**src/rtl/data_stack.sv**
```systemverilog
// Register-file operand stack feeding the ALU: tos/nos exposed combinationally.
// Define DATA_STACK_GUARD_EN to block illegal ops and raise sticky ovf/unf.
module data_stack #(
    parameter int WIDTH = 8,
    parameter int DEPTH = 16
) (
    input  logic                     clk,
    input  logic                     rst_n,
    input  logic                     op_valid,
    input  logic [2:0]               op,
    input  logic [WIDTH-1:0]         din,
    output logic [WIDTH-1:0]         tos,
    output logic [WIDTH-1:0]         nos,
    output logic [$clog2(DEPTH):0]   depth,
    output logic                     empty,
    output logic                     full,
    output logic                     ovf,
    output logic                     unf
);

    localparam int AW = $clog2(DEPTH);
    localparam int DW = AW + 1;

    localparam logic [2:0] OP_PUSH  = 3'd1;
    localparam logic [2:0] OP_POP   = 3'd2;
    localparam logic [2:0] OP_DUP   = 3'd3;
    localparam logic [2:0] OP_SWAP  = 3'd4;
    localparam logic [2:0] OP_REPL1 = 3'd5;
    localparam logic [2:0] OP_REPL2 = 3'd6;

    localparam logic [DW-1:0] FULL_CNT = DW'(DEPTH);

    logic [WIDTH-1:0] r_mem [DEPTH];
    logic [DW-1:0]    r_depth;

    logic [AW-1:0]    w_free;
    logic [AW-1:0]    w_top;
    logic [AW-1:0]    w_sec;
    logic [WIDTH-1:0] w_mtop;
    logic [WIDTH-1:0] w_msec;
    logic             w_full;
    logic             w_lt1;
    logic             w_lt2;
    logic [DW-1:0]    w_inc;
    logic [DW-1:0]    w_dec;

    logic             w_push;
    logic             w_pop;
    logic             w_dup;
    logic             w_swap;
    logic             w_repl1;
    logic             w_repl2;

    logic             w_we0;
    logic [AW-1:0]    w_idx0;
    logic [WIDTH-1:0] w_dat0;
    logic             w_we1;
    logic [AW-1:0]    w_idx1;
    logic [WIDTH-1:0] w_dat1;
    logic [DW-1:0]    w_dnxt;
    logic             w_ok;

    // Slot indices wrap modulo DEPTH so an unguarded build stays in range.
    assign w_free = r_depth[AW-1:0];
    assign w_top  = w_free - AW'(1);
    assign w_sec  = w_free - AW'(2);
    assign w_mtop = r_mem[w_top];
    assign w_msec = r_mem[w_sec];

    assign w_full = (r_depth == FULL_CNT);
    assign w_lt1  = (r_depth == '0);
    assign w_lt2  = (r_depth < DW'(2));
    assign w_inc  = w_full ? r_depth : r_depth + DW'(1);
    assign w_dec  = w_lt1 ? r_depth : r_depth - DW'(1);

    assign w_push  = op_valid && (op == OP_PUSH);
    assign w_pop   = op_valid && (op == OP_POP);
    assign w_dup   = op_valid && (op == OP_DUP);
    assign w_swap  = op_valid && (op == OP_SWAP);
    assign w_repl1 = op_valid && (op == OP_REPL1);
    assign w_repl2 = op_valid && (op == OP_REPL2);

    always_comb begin
        w_we0  = 1'b0;
        w_idx0 = w_top;
        w_dat0 = din;
        w_we1  = 1'b0;
        w_idx1 = w_sec;
        w_dat1 = w_mtop;
        w_dnxt = r_depth;
        unique case (1'b1)
            w_push: begin
                w_we0  = 1'b1;
                w_idx0 = w_free;
                w_dnxt = w_inc;
            end
            w_pop: begin
                w_dnxt = w_dec;
            end
            w_dup: begin
                w_we0  = 1'b1;
                w_idx0 = w_free;
                w_dat0 = w_mtop;
                w_dnxt = w_inc;
            end
            w_swap: begin
                w_we0  = 1'b1;
                w_dat0 = w_msec;
                w_we1  = 1'b1;
            end
            w_repl1: begin
                w_we0  = 1'b1;
            end
            w_repl2: begin
                w_we0  = 1'b1;
                w_idx0 = w_sec;
                w_dnxt = w_dec;
            end
            default: ;
        endcase
    end

`ifdef DATA_STACK_GUARD_EN
    logic w_err_o;
    logic w_err_u;
    logic r_ovf;
    logic r_unf;

    assign w_err_o = (w_push || w_dup) && w_full;
    assign w_err_u = ((w_pop || w_dup || w_repl1) && w_lt1)
                   || ((w_swap || w_repl2) && w_lt2);
    assign w_ok    = !(w_err_o || w_err_u);

    always_ff @(posedge clk) begin
        if (!rst_n) begin
            r_ovf <= 1'b0;
            r_unf <= 1'b0;
        end else begin
            if (w_err_o) r_ovf <= 1'b1;
            if (w_err_u) r_unf <= 1'b1;
        end
    end

    assign ovf = r_ovf;
    assign unf = r_unf;
`else
    assign w_ok = 1'b1;
    assign ovf  = 1'b0;
    assign unf  = 1'b0;
`endif

    always_ff @(posedge clk) begin
        if (!rst_n) begin
            r_depth <= '0;
        end else if (w_ok) begin
            r_depth <= w_dnxt;
        end
    end

    // Storage is never cleared; the depth count alone defines validity.
    always_ff @(posedge clk) begin
        if (rst_n && w_ok) begin
            if (w_we0) r_mem[w_idx0] <= w_dat0;
            if (w_we1) r_mem[w_idx1] <= w_dat1;
        end
    end

    assign tos   = w_lt1 ? '0 : w_mtop;
    assign nos   = w_lt2 ? '0 : w_msec;
    assign depth = r_depth;
    assign empty = w_lt1;
    assign full  = w_full;

endmodule

```
**config.mk**
```make
export PLATFORM = ihp-sg13g2
export DESIGN_NAME = data_stack
export DESIGN_NICKNAME = d
export VERILOG_FILES = /design/src/rtl/data_stack.sv
export SDC_FILE = /design/constraint.sdc
export NUM_CORES = 1
export LEC_CHECK = 0
export ABC_AREA = 1
export BUFFER_PORTS_ARGS = -buffer_cell sg13g2_buf_2
export CORE_MARGIN = 17
export CORE_UTILIZATION = 30
export DETAILED_ROUTE_END_ITERATION = 16
export PLACE_DENSITY = 0.49
export RECOVER_POWER = 25
export SYNTH_ARGS = -nofsm -noshare
export SYNTH_HDL_FRONTEND = slang
export SYNTH_SLANG_ARGS = --single-unit
```
**constraint.sdc**
```tcl
create_clock -name clk -period 1.55 [get_ports clk]
set_clock_uncertainty 0.15 [all_clocks]
set_input_delay 0.155 -clock clk [delete_from_list [all_inputs] [get_ports clk]]
set_output_delay 0.155 -clock clk [all_outputs]
set_load 0.05 [all_outputs]
```
==> summary.txt, run 1 <==
Status
  – Status: finished with violations
  – Failing checks: fanout limit, setup timing

Logic synthesis
  – Largest family of logic cells by synthesized area: simple AND/OR/NAND/NOR gates
  – Yosys warns: 1
  – Xor-xnor portion of the synthesized cell area: 0.785%
  – Synth top area cells: dfrbpq_1, nand2_1, nor2_1
  – Avg Inst Size Synth: about 12 sq um
  – Simple-gate share of the synthesized area: 50.0%
  – #FFs+latches synth: 133
  – Seq/Total Area, Yosys: 35.2%
  – Top-area cell type share of the netlist area: 35.2%
  – Ys flop type: dfrbpq_1
  – Yosys top cell by area: dfrbpq_1
  – Multiplexer share of the synthesized area: 0%
  – Post-Syn Area: 18500 sq um
  – Compound-Gate Fraction of Synth Area: 5.54%
  – Mapped Cells: 1583
  – Synth unique cells: 28

Power
  – Net Sw Frac: a little under a third
  – Clock power frac: 23.0%
  – Int Power: 0.0133 W
  – Max VDD drop: 17.1 mV
  – Psw: 0.00605 W
  – Comb pwr share: 39.7%
  – Pwr dens: 698 nW/um^2
  – Pleak: 2270 nW
  – Total power draw: ~0.019 W
  – Seq pwr share: a little under two fifths

Placed design
  – Gpl congestion: 0.499
  – Place WS: -301 ps
  – Area after DPL: 22500 sq um
  – Port Buffer Count: 36
  – HPWL after DPL: 44300 microns

Route
  – Drt pass-1 iters: 5
  – DR WL/cell: 26.8 microns
  – Drt drc: 0
  – Vias/cell: 5.31
  – Final WL: 57300 microns
  – Initial DRC Count: 529
  – DR vias: 11400
  – Detail Route Antenna Nets: 0

Floorplanning
  – # rows: 65
  – Initial Util: 30.4%
  – I/O Pins: 39
  – Core Box Area: 60900 sq um
  – Die ar.: 79700 sq um
  – Die height: around 280 microns
  – Horiz. Die Dim: 282 microns
  – Num tapcells: 0

Clock network
  – Clock-pin slew of the registers on the worst-case setup and hold paths: 30 ps
  – CTS buffer count: 49
  – Root Buffer: buf_8
  – CTS sink cnt: 133
  – # H-tree levels: 5
  – CTS tree: done
  – Worst-skew pair later-pin latency: 380 ps
  – CTS Buffer Depth: 3

Timing
  – Max_slew headroom: 86.8%
  – Final worst-path cycle share: 132%
  – Minimum clock period: 2040 ps
  – Worst Tran Pin Value: 330 ps
  – FMAX: 490 MHz
  – Unrepaired setup endpoints after global routing: yes
  – Final Slew Violations: 0
  – Total negative slack: -45400 ps
  – Max-fanout violation count: 1
  – Setup WS post-layout: -491 ps
  – Final hold vios: 0
  – Hold_ws: 85.8 ps
  – # setup viols final: 151

Setup path
  – CP Buf/Inv Count: 8
  – Max stage delay on crit path: 220 ps
  – End of the worst register-to-register path: r_mem[6][3]$_DFFE_PP_
  – Crit start category: flip-flop
  – Top cell by count, worst path: buf_8
  – Reg2Reg Depth: 20
  – Critical path type: reg2out
  – Maximum fanout along the worst path: 8
  – Required time worst endpoint: 1240 ps
  – CP top delay family: buffers and inverters
  – Critical-path cell list: nor2_2, buf_1, buf_2, buf_8, buf_16, buf_16, a22oi_1, nand3_1, nand3_1, nand2_2, inv_4, buf_8, nor2_2, buf_8
  – CP max-delay cell: dfrbpq_2
  – Critical Path Sink Type: output pin
  – RR Startpoint: depth[1]$_SDFFE_PN0P_
  – Setup crit start: depth[1]$_SDFFE_PN0P_
  – Reg-to-reg setup timing slack: -390 ps
  – Crit path DAT: about 1700 ps

Global route
  – Antenna violations before repair: 0
  – GR Overflow Total: 0
  – Number of global-route vias before repair: 11600
  – First-pass GRT wire length: 84300 microns
  – Largest net degree at the start of global routing: 17
  – GRT Total Usage: 9.36%

Finish
  – Layout Nets: 2150
  – Fill count: 3897
  – Finished Cell Area: 27700 sq um
  – # diodes: 0
  – Share of layout cells above drive strength 1: 35.9%
  – Syn-to-layout area delta: 49.6%

Min path
  – Hold path cells: 6
  – HP Class: in2reg
  – Worst hold start: din[1]
  – Hold worst-path end: r_mem[5][1]$_DFFE_PP_

Flow run
  – Max cap viols: 0
[cell usage after synthesis (19+ instances only)]
master,count
nand2_1,536
o21ai_1,42
nand3_1,59
inv_2,37
nor2b_1,152
buf_2,22
dfrbpq_1,133
inv_1,56
buf_4,19
a22oi_1,25
a21oi_1,41
nor2_1,319
nand2_2,82
[cell families (layout without fill, tap and decap cells)]
family / count (synthesis) / count (layout)
AO/OA/AOI/OAI: 108 / 108
other: 2 / 135
AND/OR/NAND/NOR: 1169 / 1169
buffers and inverters: 161 / 585
XOR/XNOR: 10 / 10
flip-flops: 133 / 133
[how the worst max path moves through the flow]
stage	depth (start not counted)	endpoint	slack, ps
floorplan	13	r_mem[12][2]$_DFFE_PP_	-150
global placement	15	r_mem[8][0]$_DFFE_PP_	-280
detailed placement	15	r_mem[8][0]$_DFFE_PP_	-300
CTS	12	tos[7]	-520
global route	14	tos[7]	-660
finish	14	tos[7]	-490
[tightest hold or removal path: stages]
cell and delay (ps):
buf_2 50, nand2_1 60, nand3_1 70, buf_8 100, nand2_1 50, nand2_1 50
[registers in the layout, summed over array words and instances (netlist names)]
name	flops
r_mem	128
depth	5
[layout by cell type (no fill, tap or decap), drive strengths merged, types with 2 or more instances in the layout]
master / n
a21oi: 41
a22oi: 25
buf: 482
dfrbpq: 133
inv: 102
nand2: 618
nand2b: 4
nand3: 59
nor2: 327
nor2b: 152
nor3: 6
o21ai: 42
tiehi: 133
tielo: 2
xnor2: 9
[power groups by stage]
| stage | logic, W | clock network [W] | registers (W) |
|---|---|---|---|
| after floorplan | 0.00360 | 0 | 0.00691 |
| after global placement | 0.00582 | 0 | 0.00721 |
| after detailed placement | 0.00584 | 0 | 0.00721 |
| after CTS | 0.00693 | 0.00450 | 0.00719 |
| after global routing | 0.00827 | 0.00467 | 0.00733 |
| final | 0.00766 | 0.00445 | 0.00720 |
[layout make-up]
cell class	instances	area, sq um	area share, %
multi-input combinational	1287	11600	42.0
sequential	133	6520	23.6
timing repair buffer	433	6330	22.9
clock buffer	50	1510	5.46
tie	135	980	3.54
inverter	97	671	2.43
clock inverter	5	27.2	0.0984
[per-layer routing]
metal / GRT usage, % / wire length, microns / share of wire, %
Metal3: 16.3 / 26900 / 47
Metal4: 0.523 / 2670 / 4.7
Metal5: 0 / 0 / 0
Metal2: 21.1 / 27800 / 48
[timing repair]
item | CTS | global route
hold buffers | 1 | 0
pin swaps | 118 | 134
setup endpoints to repair | 146 | 151
endpoints found under the hold margin | 5 | 0
resized for setup | 230 | 250
setup buffers | 115 | 49
[stage by stage]
stage / utilization (%) / cells
final: 45.5 / 2140
after global routing: 45.5 / 2140
after CTS: 43.1 / 2114
after detailed placement: 37.0 / 1972
after global placement: 37.0 / 1972
after floorplan: - / 1716
No activity file was read; power rests on OpenSTA's default activity.
==> run 2, diff against run 1 <==
--- a/config.mk
+++ b/config.mk
@@ -8,9 +8,9 @@
 export ABC_AREA = 1
 export BUFFER_PORTS_ARGS = -buffer_cell sg13g2_buf_2
 export CORE_MARGIN = 17
-export CORE_UTILIZATION = 30
+export CORE_UTILIZATION = 35
 export DETAILED_ROUTE_END_ITERATION = 16
-export PLACE_DENSITY = 0.49
+export PLACE_DENSITY = 0.55
 export RECOVER_POWER = 25
 export SYNTH_ARGS = -nofsm -noshare
 export SYNTH_HDL_FRONTEND = slang
==> run 2 against run 1 <==
The flow still finishes with violations (fanout limit, setup timing). Utilization grew 5.6 points. Routed wire length is 6.6% lower. First-iteration DRC count rose by 12%. Die area decreased by 13%. Total power shrank 1.4%. Largest power group unchanged. Highest routed layer is now Metal5.
==> summary.txt, run 2 (same netlist as run 1, synthesis figures left out) <==
Floorplanning
  – Die height: 264 microns
  – Initial Util: 35.5%
  – Horiz. Die Dim: around 260 microns
  – Die ar.: 69600 sq um
  – Core Box Area: 52000 sq um
  – # rows: 60
  – Num tapcells: 0
  – I/O Pins: 39

Power
  – Clock power frac: a little under a quarter
  – Pwr dens: slightly above 700 nW/um^2
  – Seq pwr share: a little under two fifths
  – Psw: 0.00588 W
  – Int Power: 0.0132 W
  – Max VDD drop: 20.1 mV
  – Net Sw Frac: 30.9%
  – Pleak: 1780 nW
  – Comb pwr share: 39.1%

Timing
  – Hold_ws: between 50 and 60 ps
  – Setup WS post-layout: -473 ps
  – Max_slew headroom: 91.4%
  – # setup viols final: 151
  – Minimum clock period: 2020 ps
  – Final Slew Violations: 0
  – Worst Tran Pin Value: 215 ps
  – Unrepaired setup endpoints after global routing: yes
  – Final hold vios: 0
  – FMAX: ~490 MHz
  – Final worst-path cycle share: 130%
  – Max-fanout violation count: 1

Finish
  – # diodes: 0
  – Largest reg by FF count: r_mem
  – Finished Cell Area: 26600 sq um
  – Syn-to-layout area delta: 43.7%
  – Commonest non-fill, non-tap cell in the layout: nand2_1
  – Most frequent cells in the layout: nand2_1, nor2_1, nand2_2, buf_1, nor2b_1
  – Layout Nets: 2097
  – Max reg flops: 128
  – Share of layout cells above drive strength 1: between 30% and 40%

Global route
  – Largest net degree at the start of global routing: 17
  – GRT Total Usage: 10.0%
  – Antenna violations before repair: 0
  – GR Overflow Total: 0
  – First-pass GRT wire length: between 70000 and 80000 microns
  – Number of global-route vias before repair: 11200

Setup path
  – Crit path DAT: 1720 ps
  – Reg-to-reg setup timing slack: -320 ps
  – Max stage delay on crit path: 210 ps
  – RR Startpoint: depth[1]$_SDFFE_PN0P_
  – Setup crit start: depth[1]$_SDFFE_PN0P_
  – Required time worst endpoint: 1240 ps
  – Maximum fanout along the worst path: 5
  – Critical Path Sink Type: output pin
  – Critical-path cell list: buf_8, nor2_2, xnor2_1, buf_1, nand2_2, buf_2, nor2_2, nor2_2, buf_2, a21oi_2, buf_8
  – CP max-delay cell: dfrbpq_2
  – Crit start category: flip-flop
  – End of the worst register-to-register path: r_mem[11][1]$_DFFE_PP_
  – Worst Setup EP: nos[5]
  – Reg2Reg Depth: 16
  – Top cell by count, worst path: nor2_2
  – Critical path type: reg2out

Placed design
  – HPWL after DPL: 41300 microns
  – Gpl congestion: 0.510
  – Area after DPL: 22300 sq um
  – Port Buffer Count: 36

Route
  – WL Metal3: around 25000 microns
  – Vias/cell: roughly 5.4
  – Metal4 WL: 2010 microns
  – Final WL: 53600 microns
  – Drt pass-1 iters: 5
  – Initial DRC Count: 594
  – Metal2 wire length: about 27000 microns
  – Detail Route Antenna Nets: 0
  – DR vias: 11200
  – Drt drc: 0
  – DR WL/cell: 25.7 microns

Clock network
  – CTS Buffer Depth: 3
  – CTS buffer count: 49
  – Root Buffer: buf_8
  – CTS sink cnt: 133
  – Worst-skew pair later-pin latency: 370 ps
  – CTS tree: done
  – # H-tree levels: 5
  – Clock-pin slew of the registers on the worst-case setup and hold paths: roughly 30 ps

Status
  – Status: finished with violations
  – Failing checks: fanout limit, setup timing

Flow run
  – Max cap viols: 0

Min path
  – HP Class: in2reg
## run 2: changes by cell type in the layout (fill, tap and decap cells not counted), moves of 4 or more
cell	before	now
buf_1	170	158
nor2b_1	138	142
nor2_2	120	98
buf_16	41	36
buf_2	101	80
buf_8	149	135
nand2_2	248	201
nor2_1	207	229
nand2_1	370	417
nor2b_2	14	10
## run 2: critical path: cells and delay by family (launching register included)
kind,cells,cell delay [ps]
flip-flops,1,210
AO/OA/AOI/OAI,1,110
AND/OR/NAND/NOR,4,370
XOR/XNOR,1,130
buffers and inverters,5,520
## run 2: what timing repair did
action / 4_1_cts / 5_1_grt
pin swaps: 73 / 98
endpoints found under the hold margin: 5 / 0
setup buffers: 60 / 44
endpoints found under the setup margin: 146 / 150
hold buffers: 1 / 0
resized for setup: 179 / 205
## run 2: metrics by stage
stage	cells	TNS (ps)	worst slack [ps]	power, W	util [%]
2_1_floorplan	1716	-10130	-148	0.0105	-
3_3_place_gp	1957	-27480	-270	0.0129	42.9
3_5_place_dp	1957	-28300	-281	0.0130	42.9
4_1_cts	2067	-38230	-466	0.0183	48.6
5_1_grt	2087	-55000	-582	0.0200	51.1
6_report	2087	-36700	-473	0.0190	51.1
## run 2: area by class of cell
| cell class | instances | area [sq um] |
|---|---|---|
| fillers | 3175 | 25500 |
| multi-input cells | 1287 | 11400 |
| flip-flops and latches | 133 | 6520 |
| repair buffers | 380 | 5480 |
| clock buffers | 50 | 1510 |
| tie cells | 135 | 980 |
| inverters | 97 | 686 |
| clock inverters | 5 | 27.2 |
## run 2: worst min path at each step
stage | slack [ps] | from | cells past startpoint | endpoint
after floorplan | 90 | rst_n | 2 | depth[0]$_SDFFE_PN0P_
after global placement | 180 | depth[4]$_SDFFE_PN0P_ | 2 | depth[4]$_SDFFE_PN0P_
after detailed placement | 180 | depth[4]$_SDFFE_PN0P_ | 2 | depth[4]$_SDFFE_PN0P_
after CTS | 30 | din[1] | 6 | r_mem[5][1]$_DFFE_PP_
after global routing | 50 | din[1] | 6 | r_mem[4][1]$_DFFE_PP_
final | 50 | din[1] | 6 | r_mem[4][1]$_DFFE_PP_
## run 2: layer usage
layer | global-route usage (%) | part of all wire, % | up-vias
Metal5 | 0 | 0.12 | -
Metal3 | 17.3 | 46 | 261
Metal2 | 23.0 | 50 | 5091
Metal4 | 0.253 | 3.7 | 6
Metal1 | - | - | 5848
## run 2: power groups by stage
stage               sequential, W  combinational, W  clock, W
floorplan                 0.00691           0.00360         0
global placement          0.00716           0.00578         0
detailed placement        0.00717           0.00583         0
CTS                       0.00714           0.00674   0.00447
global route              0.00726           0.00803   0.00466
finish                    0.00715           0.00744   0.00446
==> run 3, diff against run 2 <==
--- a/config.mk
+++ b/config.mk
@@ -5,13 +5,12 @@
 export SDC_FILE = /design/constraint.sdc
 export NUM_CORES = 1
 export LEC_CHECK = 0
-export ABC_AREA = 1
+export ABC_AREA = 0
 export BUFFER_PORTS_ARGS = -buffer_cell sg13g2_buf_2
 export CORE_MARGIN = 17
 export CORE_UTILIZATION = 35
 export DETAILED_ROUTE_END_ITERATION = 16
-export PLACE_DENSITY = 0.55
-export RECOVER_POWER = 25
+export PLACE_DENSITY = 0.56
 export SYNTH_ARGS = -nofsm -noshare
 export SYNTH_HDL_FRONTEND = slang
 export SYNTH_SLANG_ARGS = --single-unit
==> run 3 against run 2 <==
The flow still finishes with violations (fanout limit, setup timing). Design area down 18%. Critical path depth down 2. Global-route usage down 1.1 points. Maximum frequency up 2.2%. Utilization down 2.9 points. Routed wire length down 21%. Synthesized cell count down 45%. Worst hold slack worse by 13 ps. Largest cell class unchanged.
==> summary.txt, run 3 <==
Status
  – Status: finished with violations
  – Failing checks: fanout limit, setup timing

Global route
  – GR Overflow Total: 0
  – GRT Total Usage: under 10%
  – Antenna violations before repair: 0
  – Number of global-route vias before repair: 8486
  – First-pass GRT wire length: approximately 63000 microns
  – Largest net degree at the start of global routing: 17

Route
  – DR WL/cell: ~33 microns
  – Drt pass-1 iters: 5
  – Initial DRC Count: 451
  – Detail Route Antenna Nets: 0
  – DR vias: 8381
  – Drt drc: 0
  – Vias/cell: 6.46
  – Final WL: 42300 microns

Setup path
  – Required time worst endpoint: approximately 1200 ps
  – Critical path type: reg2out
  – Crit path DAT: 1670 ps
  – Crit start category: flip-flop
  – CP max-delay cell: dfrbpq_2
  – Top cell by count, worst path: buf_8
  – Critical-path cell list: buf_8, or2_1, o21ai_1, nand2b_2, buf_8, mux4_1, buf_1, nor2b_2, buf_8
  – Maximum fanout along the worst path: 6
  – Critical Path Sink Type: output pin
  – Max stage delay on crit path: roughly 210 ps

Floorplanning
  – # rows: 56
  – Initial Util: 35.6%
  – Num tapcells: 0
  – Horiz. Die Dim: 249 microns
  – Core Box Area: 45400 sq um
  – Die ar.: 61900 sq um
  – I/O Pins: 39
  – Die height: 249 microns

Timing
  – Unrepaired setup endpoints after global routing: yes
  – Worst Tran Pin Value: 249 ps
  – Final Slew Violations: 0
  – Total negative slack: -35420 ps
  – Max_slew headroom: 90.1%
  – FMAX: 505 MHz
  – Hold_ws: around 42 ps
  – Minimum clock period: slightly below 2000 ps
  – Setup WS post-layout: -429 ps
  – Final worst-path cycle share: 128%
  – # setup viols final: 145
  – Final hold vios: 0
  – Max-fanout violation count: 1

Logic synthesis
  – Ys flop type: dfrbpq_1
  – Top-area cell type share of the netlist area: 40.3%
  – Compound-Gate Fraction of Synth Area: around a fifth
  – Yosys warns: 1
  – Post-Syn Area: 16200 sq um
  – Xor-xnor portion of the synthesized cell area: 0.719%
  – Seq/Total Area, Yosys: between 40% and 50%
  – Yosys top cell by area: dfrbpq_1
  – Synth unique cells: 38
  – Simple-gate share of the synthesized area: 10.7%
  – Largest family of logic cells by synthesized area: compound AO/OA/AOI/OAI gates
  – Post-synth top cells: a22oi_1, o21ai_1, dfrbpq_1
  – Mapped Cells: 872
  – Cell with the most instances after synthesis: a22oi_1
  – Avg Inst Size Synth: 18.5 sq um
  – Synth top area cells: dfrbpq_1, mux4_1, a22oi_1
  – #FFs+latches synth: roughly 130
  – Multiplexer share of the synthesized area: 17.7%

Clock network
  – # H-tree levels: 5
  – Root Buffer: buf_8
  – CTS sink cnt: 133
  – Clock-pin slew of the registers on the worst-case setup and hold paths: 20 ps
  – Worst-skew pair later-pin latency: roughly 370 ps
  – CTS Buffer Depth: 3
  – CTS tree: done
  – CTS buffer count: 49

Placed design
  – HPWL after DPL: around 33000 microns
  – Port Buffer Count: 36
  – Place WS: -343 ps
  – Gpl congestion: 0.552
  – Placed Cells: 1199

Flow run
  – Max cap viols: 0

Finish
  – Fill count: ~2600
  – Most frequent cells in the layout: a22oi_1, o21ai_1, buf_1, tiehi, dfrbpq_1
  – Layout Nets: 1307
  – Post-Layout Cell Count: 1298
  – Largest reg by FF count: r_mem
  – Share of layout cells above drive strength 1: 23.3%
  – Commonest non-fill, non-tap cell in the layout: a22oi_1
  – # diodes: 0
  – Max reg flops: 128
  – Syn-to-layout area delta: 35.4%

Power
  – Pleak: 1650 nW
  – Max VDD drop: 5.87 mV
  – Pwr dens: 741 nW/um^2

Min path
  – HP Class: in2reg
[run 3: what timing repair did]
action,in CTS,in global routing
setup endpoints to repair,145,150
setup buffers,27,21
resized for setup,79,27
hold buffers,7,0
pin swaps,33,39
hold endpoints to repair,10,0
[run 3: power by group]
| group | switching (W) | internal [W] |
|---|---|---|
| sequential | 0.000417 | 0.00574 |
| combinational | 0.00262 | 0.00305 |
| clock | 0.00130 | 0.00308 |
[run 3: logic make-up after synthesis]
kind of cell / count (synthesis)
compound gates: 324
simple gates: 200
flops: 133
buf+inv: 117
mux: 88
xor+xnor: 8
other cells: 2
[run 3: worst paths after layout]
kind | start | endpoint | slack [ps] | depth (start not counted)
min reg2reg | r_mem[14][4]$_DFFE_PP_ | r_mem[14][4]$_DFFE_PP_ | 180 | 2
max | depth[1]$_SDFFE_PN0P_ | tos[2] | -430 | 9
max reg2reg | depth[1]$_SDFFE_PN0P_ | r_mem[3][4]$_DFFE_PP_ | -330 | 11
min | din[7] | r_mem[7][7]$_DFFE_PP_ | 40 | 4
[run 3: per-stage QoR]
stage	cell area (sq um)	total power [W]	utilization (%)
after floorplan	17300	0.00983	-
after global placement	19200	0.0111	42.3
after detailed placement	19200	0.0111	42.3
after CTS	21500	0.0159	47.4
after global routing	21900	0.0168	48.2
final	21900	0.0162	48.2
[run 3: layer usage]
metal	routed length, microns	GRT usage, %	share of wire, %
Metal4	1640	0.385	3.9
Metal3	19600	15.1	46
Metal5	24	0	0.057
Metal2	21000	20.7	50
[run 3: final cells by class]
class	instances	area (sq um)	area share, %
Clock buffer	51	1520	6.94
Clock inverter	5	27.2	0.124
Inverter	4	29.0	0.133
Multi-Input combinational cell	620	8120	37.1
Sequential cell	133	6520	29.8
Tie cell	135	980	4.48
Timing Repair Buffer	350	4670	21.4
[run 3: critical path: cells and delay by family (launching register included)]
family | cells | cell delay, ps
AO/OA/AOI/OAI | 1 | 120
buffers and inverters | 4 | 400
flip-flops | 1 | 210
multiplexers | 1 | 210
AND/OR/NAND/NOR | 3 | 380
